--- config.mk ---
export PLATFORM = asap7
export DESIGN_NAME = ins_fetch_unit
export DESIGN_NICKNAME = d
export VERILOG_FILES = /design/src/rtl/mips_defs.sv /design/src/rtl/npc_calc.sv /design/src/rtl/ins_fetch_unit.sv
export SDC_FILE = /design/constraint.sdc
export NUM_CORES = 1
export LEC_CHECK = 0
export CAP_MARGIN = 20
export CORE_MARGIN = 1.5
export CORE_UTILIZATION = 35
export CORNER = WC
export DETAILED_ROUTE_END_ITERATION = 7
export DONT_BUFFER_PORTS = 1
export HOLD_SLACK_MARGIN = 10.0
export PLACE_DENSITY = 0.49
export REMOVE_ABC_BUFFERS = 1
export SETUP_SLACK_MARGIN = 10.0
export SYNTH_ARGS = -nofsm -noshare
export SYNTH_HDL_FRONTEND = slang
export SYNTH_SLANG_ARGS = --single-unit
--- constraint.sdc ---
# times in ps, capacitances in fF
create_clock -name clk -period 1570 [get_ports clk]
set_input_delay 78.5 -clock clk [delete_from_list [all_inputs] [get_ports clk]]
set_output_delay 78.5 -clock clk [all_outputs]
set_load 2 [all_outputs]
--- src/rtl/mips_defs.sv ---
// mips_defs
// Shared definitions for the MIPS core slice: default reset PC, the fetch
// FSM state encoding, the opcode constants used by the decoder, and a
// helper that turns a 16-bit branch immediate into a byte offset.
package mips_defs;

  localparam logic [31:0] RESET_PC_DEFAULT = 32'h0000_3000;

  typedef enum logic [1:0] {
    S_REQ  = 2'd0,
    S_WAIT = 2'd1,
    S_HOLD = 2'd2
  } fetchState_t;

  localparam logic [5:0] OP_BEQ = 6'b000100;
  localparam logic [5:0] OP_J   = 6'b000010;

  // Sign-extend the branch immediate and scale words to bytes.
  function automatic logic [31:0] branchOffset(input logic [15:0] imm);
    return {{14{imm[15]}}, imm, 2'b00};
  endfunction

endpackage

--- src/rtl/npc_calc.sv ---
// npc_calc
// Purely combinational next-PC selection for the fetch unit.
// Ports:
//   pc      in  32  PC of the instruction being consumed
//   npcSel  in  1   beq decoded
//   isJump  in  1   j decoded (wins over npcSel)
//   aluZero in  1   beq compare result
//   imm16   in  16  branch offset in words
//   imm26   in  26  jump index in words
//   npc     out 32  selected next PC
module npc_calc
  import mips_defs::*;
(
  input  logic [31:0] pc,
  input  logic        npcSel,
  input  logic        isJump,
  input  logic        aluZero,
  input  logic [15:0] imm16,
  input  logic [25:0] imm26,
  output logic [31:0] npc
);

  logic [31:0] p4;
  logic [31:0] branchTarget;
  logic [31:0] jumpTarget;

  // All adds wrap at 2^32; the jump keeps the top nibble of pc+4.
  always_comb begin
    p4           = pc + 32'd4;
    branchTarget = p4 + branchOffset(imm16);
    jumpTarget   = {p4[31:28], imm26, 2'b00};
    npc          = p4;
    if (isJump) begin
      npc = jumpTarget;
    end else if (npcSel && aluZero) begin
      npc = branchTarget;
    end
  end

endmodule

--- src/rtl/ins_fetch_unit.sv ---
// ins_fetch_unit
// Instruction-fetch front end: owns the PC, issues one word read at a time
// to instruction memory (req/gnt then rvalid), holds the returned word for
// the decoder (valid/ready) and advances the PC when it is consumed.
// Ports:
//   clk, rst_regFile                  clock, async active-high reset
//   imem_req/imem_addr                read request and word address
//   imem_gnt/imem_rvalid/imem_rdata   memory accept, data valid, data
//   instruction/pc_out/ins_valid      held word, its PC, valid flag
//   ins_ready                         decoder consumes this cycle
//   npc_sel/isJump/alu_zero/imm16/imm26  branch/jump controls
//   ins_count                         number of instructions consumed
module ins_fetch_unit
  import mips_defs::*;
#(
  parameter logic [31:0] RESET_PC = RESET_PC_DEFAULT,
  parameter int          CNT_W    = 32
) (
  input  logic             clk,
  input  logic             rst_regFile,
  output logic             imem_req,
  output logic [31:0]      imem_addr,
  input  logic             imem_gnt,
  input  logic             imem_rvalid,
  input  logic [31:0]      imem_rdata,
  output logic [31:0]      instruction,
  output logic             ins_valid,
  input  logic             ins_ready,
  output logic [31:0]      pc_out,
  input  logic             npc_sel,
  input  logic             isJump,
  input  logic             alu_zero,
  input  logic [15:0]      imm16,
  input  logic [25:0]      imm26,
  output logic [CNT_W-1:0] ins_count
);

  fetchState_t state;
  fetchState_t nextState;
  logic [31:0] pc;
  logic [31:0] npc;
  logic        consume;
  logic        latchData;

  npc_calc uNpcCalc (
    .pc      (pc),
    .npcSel  (npc_sel),
    .isJump  (isJump),
    .aluZero (alu_zero),
    .imm16   (imm16),
    .imm26   (imm26),
    .npc     (npc)
  );

  // Next-state and handshake outputs. The request is masked by reset so the
  // memory sees no request while the core is held in reset.
  always_comb begin
    nextState = state;
    imem_req  = 1'b0;
    imem_addr = pc;
    consume   = 1'b0;
    latchData = 1'b0;
    case (state)
      S_REQ: begin
        imem_req = ~rst_regFile;
        if (imem_gnt) begin
          nextState = S_WAIT;
        end
      end
      S_WAIT: begin
        if (imem_rvalid) begin
          latchData = 1'b1;
          nextState = S_HOLD;
        end
      end
      S_HOLD: begin
        if (ins_ready) begin
          consume   = 1'b1;
          nextState = S_REQ;
        end
      end
      default: nextState = S_REQ;
    endcase
  end

  // State register; ins_valid is registered so it is high exactly in S_HOLD.
  always_ff @(posedge clk or posedge rst_regFile) begin
    if (rst_regFile) begin
      state     <= S_REQ;
      ins_valid <= 1'b0;
    end else begin
      state     <= nextState;
      ins_valid <= (nextState == S_HOLD);
    end
  end

  // Datapath: capture the returned word with its PC, and only advance the PC
  // and counter in the cycle the decoder takes the instruction.
  always_ff @(posedge clk or posedge rst_regFile) begin
    if (rst_regFile) begin
      pc          <= RESET_PC;
      pc_out      <= RESET_PC;
      instruction <= 32'h0;
      ins_count   <= '0;
    end else begin
      if (latchData) begin
        instruction <= imem_rdata;
        pc_out      <= pc;
      end
      if (consume) begin
        pc        <= npc;
        ins_count <= ins_count + CNT_W'(1);
      end
    end
  end

endmodule

==> run_results.csv, run 1 <==
group,metric,value,unit
synthesis,synthFlopType,"DFFASRHQNx1",
power,vdd_drop_max,0.869,mV
timing,finalHoldViolations,0,
synthesis,yosys_warnings,1,
worst_setup_path,cpPeakStageDelay,148,ps
min_path,hold_start,"imm26[19]",
drt,route.detailed.drc,0,
clock_network,cts_buffers,17,
timing,fin_ws,586,ps
clock_network,cts.htree.levels,4,
timing,fin_setup_tns,0,ps
clock_network,clk_path_buf_depth,2,
synthesis,yosysTopAreaCellShare,33.8,%
drt,totalWireLength,4010,um
drt,vias_per_cell,7.52,
floorplanning,coreArea,395,um2
drt,post_drt_wl_per_cell,2.75,um
timing,finalCritPeriodShare,62.7,%
synthesis,synth_commonest_cells,"INVx1, DFFASRHQNx1, OA21x2, OR3x1, XNOR2x2",
clock_network,cts_tree,"built",
clock_network,clk_latency,136,ps
floorplanning,num_rows,73,
power,switching_power,193,uW
worst_setup_path,required,1669,ps
worst_setup_path,crit_path_end_kind,"flip-flop",
worst_setup_path,crit_path_cell_trace,"OR4x1 -> OR4x1 -> OR2x2 -> AO22x1 -> OR4x1 -> NAND2x1 -> AOI221x1 -> OA222x2 -> XNOR2x2 -> AND3x1 -> OA31x2",
power,swShare,41.4,%
worst_setup_path,arrival,1083,ps
global_routing,busiest_layer,"M2",
global_routing,grt.overflow.total,0,
synthesis,synthTopCellsByArea,"DFFASRHQNx1, XNOR2x2, OA21x2",
synthesis,synthCells,1088,
clock_network,clk_pin_slew_worst_paths,23,ps
worst_setup_path,crit_type,"flip-flop to flip-flop",
floorplanning,die_x,23.1,um
timing,relSlewSlack,17.6,%
power,p_seq_share,30.0,%
clock_network,cts.sinks,126,
power,p_leak,1.56,uW
power,p_per_area,2900,nW/um2
synthesis,ys_ff_latch,126,
global_routing,grt_max_degree,54,
final_layout,fillCellCount,2052,
worst_setup_path,critical_path.startpoint_type,"flip-flop",
global_routing,grt.m3_usage,16.8,%
drt,via_count,11000,
drt,drt-initial-drc-count,264,
power,pwr-share-clk,16.9,%
min_path,min_to,"imem_addr[21]",
power,p_comb_share,53.1,%
global_routing,grt_usage,8.91,%
global_routing,m2_usage,20.1,%
final_layout,postLayoutCoreUtil,40.8,%
worst_setup_path,reg2reg_depth,11,
worst_setup_path,path_max_fanout,14,
power,p_int,272,uW
final_layout,final_nets,1383,
place,dp_slack,605,ps
clock_network,cts_hold_buf,111,
timing,fmax,1020,MHz
global_routing,first_global_vias,9554,
floorplanning,io_pins,212,
floorplanning,fp.dieH,23.1,um
drt,routed-wl-m3,1820,um
worst_setup_path,reg2reg_to,"imem_addr[29]",
place,place.gp.congestion,0.574,
worst_setup_path,critPathMostFrequentCell,"OR4x1",
clock_network,root_buffer,"BUFx4",
min_path,hold_path.class,"primary input to flip-flop",
drt,route.m4.wl,426,um
drt,drt-pass1-iter-count,4,
worst_setup_path,r2r_slack,586,ps
place,place_hpwl,2920,um
final_layout,area_growth,13.9,%
timing,slew_viol_final,0,
synthesis,synth_cell_types,42,
synthesis,synth-async-reset-ratio,100,%
final_layout,drive_above_1_share,36.7,%
timing,worst_pin_slew,264,ps
floorplanning,die-area,533,um2
global_routing,use_m4,3.95,%
worst_setup_path,reg2reg_from,"imem_addr[7]",
timing,fin_skew,13.5,ps
synthesis,synth.avg_cell_area,0.130,um2
global_routing,grt_pass1_wl,5820,um
drt,ant_nets,0,
timing,setup_violations,0,
synthesis,synth_area,141,um2
drt,route.layer.m2.wl,1570,um
synthesis,seq_area_frac_synth,33.8,%
place,place.port_buffers,0,
synthesis,yosysMostFrequentCell,"INVx1",
worst_setup_path,cp_slowest_cell,"DFFASRHQNx1",
timing,rsz0062_at_grt,"no",
min_path,whs_path_depth,5,
floorplanning,initial_core_util,35.8,%
synthesis,yosys.area.top_type,"DFFASRHQNx1",
run_status,status,"complete, no violations",
clock_network,cts_setup_buffers,0,
final_layout,antenna_cells,0,
flow_run,cap_viol_max_count,0,
timing,period_minus_slack,984,ps
==> area by class of cell <==
cell class                 count  area (um2)  share of cell area, %
clock buffer                  21        4.05                   2.52
multi-input combinational    730        81.2                   50.4
tap                          146        4.26                   2.64
clock inverter                10       0.962                  0.598
tie                          130        5.69                   3.53
inverter                     156        6.90                   4.28
sequential                   126        47.8                   29.7
timing repair buffer         138        10.2                   6.35
==> worst max-delay path: cells and delay by family, from the launching register on <==
family	cells	cell delay [ps]
compound gates	4	235
xor+xnor	1	48
simple gates	6	508
flops	1	148
==> power groups by stage <==
| stage | logic (uW) | clock network [uW] | registers, uW |
|---|---|---|---|
| after floorplan | 212 | 0 | 136 |
| after global placement | 240 | 0 | 141 |
| after detailed placement | 240 | 0 | 142 |
| after CTS | 249 | 81.0 | 140 |
| after global routing | 261 | 83.9 | 142 |
| final | 248 | 79.1 | 140 |
==> flip-flops by register name, indices dropped and copies added, names as in the netlist <==
name / flops
state: 1
ins_valid: 1
pc_out: 30
ins_count: 32
instruction: 32
imem_addr: 30
==> how the worst max path moves through the flow <==
stage,end,cells after the start,slack [ps],startpoint
after floorplan,imem_addr[31],11,662,imem_addr[2]
after global placement,imem_addr[29],11,615,imem_addr[7]
after detailed placement,imem_addr[29],11,605,imem_addr[7]
after CTS,imem_addr[29],11,600,imem_addr[7]
after global routing,imem_addr[29],11,566,imem_addr[7]
final,imem_addr[29],11,586,imem_addr[7]
==> layout by cell type (no fill, tap or decap), types with 30 or more instances in the layout <==
cell type / count
AO21x1: 52
TIEHIx1: 126
INVx1: 153
DFFASRHQNx1: 126
NAND2x1: 70
AND2x2: 44
BUFx2: 136
OR3x1: 90
OA21x2: 104
AND3x1: 33
XNOR2x2: 80
OR4x1: 30
==> routing by layer <==
| metal | part of all wire [%] | vias up |
|---|---|---|
| M5 | 4.9 | 0 |
| M6 | 0 | 0 |
| M2 | 39 | 6150 |
| M4 | 11 | 161 |
| M3 | 45 | 662 |
| M7 | 0 | - |
| M1 | - | 3977 |
==> cell families (layout without fill, tap and decap cells) <==
logic type,Yosys count,in the layout,share of synthesized area [%]
and+or+nand+nor,354,354,23.4
AOI/OAI and AO/OA,286,286,23.8
buffers and inverters,230,325,8.69
DFF,126,126,33.8
xor gates and xnor gates,87,87,9.88
adders and majority gates,3,3,0.382
other,2,130,0.0619
==> per-stage QoR <==
stage	total power, uW	area, um2	hold slack [ps]	instances
after floorplan	349	141	84.0	1142
after global placement	381	147	84.2	1301
after detailed placement	381	147	85.8	1301
after CTS	470	160	10.4	1443
after global routing	487	161	11.3	1457
final	467	161	24.2	1457
Power figures use the tool's default switching activity.
==> run 2, diff against run 1 <==
--- a/config.mk
+++ b/config.mk
@@ -5,6 +5,7 @@
 export SDC_FILE = /design/constraint.sdc
 export NUM_CORES = 1
 export LEC_CHECK = 0
+export ABC_AREA = 1
 export CAP_MARGIN = 20
 export CORE_MARGIN = 1.5
 export CORE_UTILIZATION = 35
@@ -12,7 +13,7 @@
 export DETAILED_ROUTE_END_ITERATION = 7
 export DONT_BUFFER_PORTS = 1
 export HOLD_SLACK_MARGIN = 10.0
-export PLACE_DENSITY = 0.49
+export PLACE_DENSITY = 0.51
 export REMOVE_ABC_BUFFERS = 1
 export SETUP_SLACK_MARGIN = 10.0
 export SYNTH_ARGS = -nofsm -noshare
==> constraint.sdc (replaced) <==
# times in ps, capacitances in fF
create_clock -name clk -period 860 [get_ports clk]
set_input_delay 43 -clock clk [delete_from_list [all_inputs] [get_ports clk]]
set_output_delay 43 -clock clk [all_outputs]
set_load 2 [all_outputs]
==> run 2 against run 1 <==
  * First-iteration DRC count is 20% lower
  * Largest power group unchanged
  * Utilization rose by 2.5 points
  * Synthesized cell count is 6.2% higher
  * Count of clock-buffer cells in the layout rose by 4
  * Sequential power is 84% higher
  * Wire length down 1.8%
  * Non-clock buffer count grew 129
  * Power up 110%
  * Worst hold slack worse by 5.3 ps
  * Combinational power grew 130%
  * Maximum frequency grew 21%
  * Area after synthesis is 1.0% higher
==> run_results.csv, run 2 <==
group,metric,value,unit
run_status,status,"complete, no violations",
final_layout,antenna_cells,0,
final_layout,postLayoutCoreUtil,43.3,%
drt,totalWireLength,3940,um
worst_setup_path,critPathLaunch,"imem_addr[2]",
final_layout,final_common_cell,"BUFx2",
timing,setup_violations,0,
drt,vias_per_cell,6.63,
drt,drt-pass1-iter-count,4,
synthesis,synthFlopType,"DFFASRHQNx1",
floorplanning,initial_core_util,35.5,%
drt,post_drt_wl_per_cell,2.34,um
synthesis,yosysMostFrequentCell,"INVx1",
synthesis,seq_area_frac_synth,33.4,%
final_layout,layout_common_cells,"BUFx2, INVx1, NOR2x1",
floorplanning,fp.dieH,23.2,um
final_layout,largest_registers,"ins_count: 32 flops, instruction: 32 flops",
global_routing,grt.overflow.total,0,
drt,route.detailed.drc,0,
timing,worst_pin_slew,247,ps
floorplanning,die_x,23.2,um
synthesis,synth_commonest_cells,"INVx1, NOR2x1, DFFASRHQNx1, AO21x1, NAND2x1",
clock_network,clk_pin_slew_worst_paths,23,ps
final_layout,drive_above_1_share,29.0,%
worst_setup_path,required,954,ps
timing,relSlewSlack,22.8,%
worst_setup_path,cpPeakStageDelay,120,ps
worst_setup_path,crit_path_end_kind,"flip-flop",
worst_setup_path,reg2reg_from,"imem_addr[2]",
power,vdd_drop_max,1.68,mV
clock_network,cts.htree.levels,4,
timing,fmax,1230,MHz
synthesis,yosys_warnings,1,
synthesis,synth.avg_cell_area,0.124,um2
worst_setup_path,arrival,910,ps
drt,ant_nets,0,
clock_network,cts_buffers,17,
timing,finalHoldViolations,0,
timing,period_minus_slack,816,ps
global_routing,grt_pass1_wl,5870,um
worst_setup_path,cp_num_buf_inv,4,
worst_setup_path,critPathMostFrequentCell,"OAI21x1",
place,place.gp.congestion,0.557,
timing,hold_ws,18.9,ps
place,place.port_buffers,0,
synthesis,yosysTopAreaCellShare,33.4,%
power,p_per_area,5630,nW/um2
synthesis,synthCells,1155,
timing,finalCritPeriodShare,94.8,%
drt,via_count,11200,
final_layout,final_nets,1607,
clock_network,clk_latency,128,ps
drt,drt-initial-drc-count,211,
final_layout,fillCellCount,2158,
floorplanning,coreArea,402,um2
clock_network,cts.sinks,126,
worst_setup_path,path_max_fanout,6,
timing,fin_skew,7.81,ps
timing,slew_viol_final,0,
global_routing,grt_max_degree,59,
clock_network,clk_path_buf_depth,2,
global_routing,grt_usage,8.80,%
synthesis,yosys.area.top_type,"DFFASRHQNx1",
clock_network,cts_tree,"built",
synthesis,synth-async-reset-ratio,100,%
synthesis,synthTopCellsByArea,"DFFASRHQNx1, NOR2x1, AO21x1",
floorplanning,io_pins,212,
final_layout,area_growth,21.9,%
worst_setup_path,crit_path_cell_trace,"NOR2x2 -> NAND2x1 -> NOR2x2 -> NAND3x1 -> BUFx2 -> OAI21x1 -> INVx1 -> OAI21x1 -> NAND2x2 -> NOR2x1 -> INVx2 -> OAI21x1 -> AOI21x1 -> OAI21x1 -> OAI21x1 -> OAI21x1 -> AOI21x1 -> BUFx2",
worst_setup_path,crit_type,"flip-flop to flip-flop",
floorplanning,die-area,538,um2
synthesis,ys_ff_latch,126,
worst_setup_path,cp_slowest_cell,"DFFASRHQNx1",
place,place_hpwl,2930,um
flow_run,cap_viol_max_count,0,
synthesis,synth_cell_types,40,
timing,rsz0062_at_grt,"yes",
worst_setup_path,path_delay_family,"simple AND/OR/NAND/NOR gates",
min_path,hold_path.class,"primary input to asynchronous set/reset pin",
worst_setup_path,critical_path.startpoint_type,"flip-flop",
power,p_leak,1.65,uW
floorplanning,num_rows,74,
clock_network,root_buffer,"BUFx4",
synthesis,synth_area,143,um2
global_routing,first_global_vias,10500,
run 2: cell count changes after synthesis, moves of 54 or more:
| cell | change |
|---|---|
| XNOR2x2 | -75 |
| OA21x2 | -82 |
| OAI21x1 | +54 |
| INVx1 | +62 |
| AOI21x1 | +55 |
| OR3x1 | -81 |
| NOR2x1 | +127 |
| AO21x1 | +60 |
run 2: timing repair:
| item | in CTS | in global routing |
|---|---|---|
| setup buffers | 0 | 4 |
| hold buffers | 250 | 1 |
| hold endpoints to repair | 104 | 1 |
| setup endpoints to repair | 0 | 3 |
run 2: path summary, 6_finish.rpt:
kind	endpoint	slack, ps	cells past startpoint
worst max register to register	imem_addr[26]	44	18
worst min register to register	ins_count[13]	93	1
min in group clk	imem_addr[28]	20	6
max in group asynchronous	pc_out[12]	689	5
worst min-delay path	instruction[10]	19	5
worst max-delay path	imem_addr[26]	44	18
run 2: kinds of logic after synthesis:
logic type / count (synthesis) / share of synthesized area (%)
flip-flops: 126 / 33.4
adder cells (fa/ha/maj): 5 / 0.562
AO/OA/AOI/OAI: 313 / 23.5
AND/OR/NAND/NOR: 376 / 25.9
buffers and inverters: 271 / 9.52
other: 2 / 0.0613
XOR/XNOR: 62 / 7.00
run 2: stage by stage:
| step | instance area [um2] | instances | TNS (ps) | setup WS, ps | power (uW) |
|---|---|---|---|---|---|
| 3_3_place_gp | 150 | 1397 | 0 | 77.9 | 780 |
| 3_5_place_dp | 150 | 1397 | 0 | 67.0 | 781 |
| 6_report | 174 | 1684 | 0 | 44.4 | 980 |
| 2_1_floorplan | 145 | 1237 | -7528 | -119 | 727 |
| 5_1_grt | 174 | 1684 | 0 | 9.76 | 1020 |
| 4_1_cts | 174 | 1679 | 0 | 42.0 | 983 |
run 2: worst reg2reg max path: stages (launching register included):
cell and delay [ps]:
DFFASRHQNx1 120, NOR2x2 54, NAND2x1 47, NOR2x2 47, NAND3x1 77, BUFx2 72
OAI21x1 29, INVx1 23, OAI21x1 22, NAND2x2 41, NOR2x1 44, INVx2 30
OAI21x1 26, AOI21x1 27, OAI21x1 25, OAI21x1 23, OAI21x1 27, AOI21x1 22
BUFx2 29
run 2: final cells by class:
class	count	area (um2)	area share (%)
inverters	225	10.0	5.77
clock inverters	7	0.612	0.352
repair buffers	267	19.8	11.4
multi-input cells	756	81.4	46.7
flip-flops and latches	126	47.8	27.4
clock buffers	25	4.45	2.55
tie cells	130	5.69	3.27
well taps	148	4.32	2.48
run 2: routing by layer:
layer	share of wire [%]	up-vias	wire length [um]	global-route usage [%]
M4	7.9	180	310	2.62
M3	47	565	1870	17.6
M2	39	6170	1540	19.6
M1	-	4244	-	-
M6	0	0	0	0
M5	5.4	0	213	3.12
M7	0	-	0	0
run 2: power breakdown:
part	internal (uW)	total, uW	switching [uW]	leakage, uW
Combinational	243	578	334	1.25
Sequential	205	258	53.1	0.300
Clock	85.3	144	58.8	0.0992
Total	533	980	446	1.65
==> run 3, diff against run 2 <==
--- a/config.mk
+++ b/config.mk
@@ -8,12 +8,12 @@
 export ABC_AREA = 1
 export CAP_MARGIN = 20
 export CORE_MARGIN = 1.5
-export CORE_UTILIZATION = 35
+export CORE_UTILIZATION = 40
 export CORNER = WC
 export DETAILED_ROUTE_END_ITERATION = 7
 export DONT_BUFFER_PORTS = 1
 export HOLD_SLACK_MARGIN = 10.0
-export PLACE_DENSITY = 0.51
+export PLACE_DENSITY = 0.57
 export REMOVE_ABC_BUFFERS = 1
 export SETUP_SLACK_MARGIN = 10.0
 export SYNTH_ARGS = -nofsm -noshare
==> run 3 against run 2 <==
  * Clock power is essentially flat
  * Maximum frequency shrank 0.51%
  * Via count grew 0.86%
  * Worst hold slack lost 0.78 ps
  * Flip-flop and latch count is the same
  * Highest routed layer unchanged
  * Critical path depth grew 1
  * Sequential power is essentially flat
  * Count of clock-buffer cells in the layout shrank 3
  * Sequential share of layout area grew 0.071 points
  * Critical endpoint is now imem_addr[21]
  * Final area shrank 0.26%
  * Cell count shrank 0.89%
  * Largest cell class unchanged
  * Critical path type unchanged
  * Global-route usage grew 0.84 points
==> run_results.csv, run 3 (synthesis gave the netlist of run 2 again) <==
group,metric,value,unit
flow_run,cap_viol_max_count,0,
clock_network,root_buffer,"BUFx4",
worst_setup_path,required,974,ps
floorplanning,die_x,21.9,um
drt,ant_nets,0,
power,p_comb_share,58.9,%
floorplanning,fp.dieH,21.9,um
global_routing,grt.overflow.total,0,
floorplanning,coreArea,351,um2
timing,finalHoldViolations,0,
power,switching_power,448,uW
power,p_leak,1.63,uW
run_status,status,"complete, no violations",
worst_setup_path,critPathCapture,"imem_addr[21]",
worst_setup_path,critPathLaunch,"imem_addr[2]",
timing,rsz0062_at_grt,"no",
worst_setup_path,crit_path_end_kind,"flip-flop",
min_path,hold_path.class,"primary input to flip-flop",
final_layout,largest_registers,"ins_count: 32 flops, instruction: 32 flops",
timing,fin_skew,8.23,ps
timing,relSlewSlack,16.1,%
timing,worst_pin_slew,269,ps
floorplanning,die-area,479,um2
drt,route.detailed.drc,0,
worst_setup_path,reg2reg_to,"imem_addr[21]",
final_layout,antenna_cells,0,
drt,drt-pass1-iter-count,4,
final_layout,drive_above_1_share,28.9,%
worst_setup_path,path_max_fanout,10,
floorplanning,io_pins,212,
power,vdd_drop_max,1.71,mV
power,p_per_area,5640,nW/um2
power,swShare,45.7,%
clock_network,cts_tree,"built",
power,p_seq_share,26.4,%
clock_network,cts.sinks,126,
worst_setup_path,reg2reg_from,"imem_addr[2]",
global_routing,grt.m3_usage,19.7,%
final_layout,fillCellCount,1896,
clock_network,cts_buffers,17,
worst_setup_path,crit_type,"flip-flop to flip-flop",
final_layout,final_nets,1602,
clock_network,clk_path_buf_depth,2,
global_routing,grt_pass1_wl,5830,um
final_layout,area_growth,21.6,%
global_routing,first_global_vias,10500,
place,place.gp.congestion,0.578,
drt,post_drt_wl_per_cell,2.31,um
global_routing,grt_usage,9.64,%
global_routing,use_m4,2.70,%
timing,setup_violations,0,
final_layout,layout_common_cells,"BUFx2, INVx1, NOR2x1",
final_layout,postLayoutCoreUtil,49.4,%
clock_network,cts.htree.levels,4,
drt,totalWireLength,3850,um
floorplanning,num_rows,69,
drt,via_count,11300,
place,place_hpwl,2810,um
timing,period_minus_slack,820,ps
floorplanning,initial_core_util,40.7,%
power,power,979,uW
timing,slew_viol_final,0,
power,p_int,529,uW
worst_setup_path,r2r_slack,40,ps
timing,fmax,1220,MHz
global_routing,grt_max_degree,64,
timing,finalCritPeriodShare,95.3,%
worst_setup_path,arrival,934,ps
worst_setup_path,reg2reg_depth,19,
drt,vias_per_cell,6.74,
final_layout,final_common_cell,"BUFx2",
worst_setup_path,critical_path.startpoint_type,"flip-flop",
global_routing,m2_usage,21.3,%
clock_network,clk_pin_slew_worst_paths,23,ps
place,place.port_buffers,0,
clock_network,clk_latency,124,ps
global_routing,busiest_layer,"M2",
drt,drt-initial-drc-count,210,
power,pwr-share-clk,14.8,%
## run 3: timing repair
item,CTS,global route
hold endpoints to repair,100,2
setup buffers,0,3
setup endpoints to repair,0,5
hold buffers,247,2
## run 3: area by class of cell
type | count | area (um2) | area share, %
Timing Repair Buffer | 262 | 19.3 | 11.1
Tap cell | 138 | 4.02 | 2.32
Inverter | 225 | 10.0 | 5.79
Sequential cell | 126 | 47.8 | 27.5
Multi-Input combinational cell | 756 | 81.5 | 47.0
Tie cell | 130 | 5.69 | 3.28
Clock buffer | 22 | 4.13 | 2.38
Clock inverter | 10 | 1.14 | 0.655
## run 3: worst min path at each step
stage                              start  depth (start not counted)               to  slack (ps)
after CTS                      imm16[15]                          6    imem_addr[22]          10
after global placement    imem_rdata[28]                          1  instruction[28]          54
after detailed placement  imem_rdata[28]                          1  instruction[28]          54
final                          imm16[15]                          6    imem_addr[22]          18
after global routing              isJump                          4     imem_addr[6]          11
after floorplan            imem_rdata[0]                          1   instruction[0]          54
## run 3: critical path: stages, from the launching register on
cell	delay [ps]
DFFASRHQNx1	122
NOR2x2	54
NAND2x2	72
NOR2x2	45
BUFx2	54
AOI21x1	34
INVx1	25
NAND3x1	38
NAND2x1	43
NOR2x2	30
NAND2x1	18
NOR2x1	24
NOR2x2	28
NOR2x1	37
NOR2x1	34
XOR2x1	45
OAI21x1	24
AOI21x1	21
BUFx2	31
BUFx2	27
## run 3: power by group through the flow
stage | clock [uW] | sequential [uW] | combinational [uW]
floorplan | 0 | 255 | 472
global route | 153 | 262 | 607
finish | 145 | 258 | 576
CTS | 147 | 258 | 575
global placement | 0 | 259 | 517
detailed placement | 0 | 260 | 518
## run 3: per-layer routing
metal,vias up,share of wire [%],wire (um)
M1,4236,-,-
M2,6192,37,1440
M3,663,48,1850
M4,164,9.1,352
M5,0,5.3,203
M6,0,0,0
M7,-,0,0
## run 3: per-stage QoR
stage                     setup slack (ps)  TNS (ps)  cells  hold WS [ps]  instance area [um2]
after floorplan                       -119     -7528   1237          53.6                  145
after global placement                79.5         0   1385          53.7                  150
after detailed placement              69.7         0   1385          54.0                  150
after CTS                             19.5         0   1664          10.3                  173
after global routing                  10.6         0   1669          11.0                  174
final                                 40.2         0   1669          18.1                  174
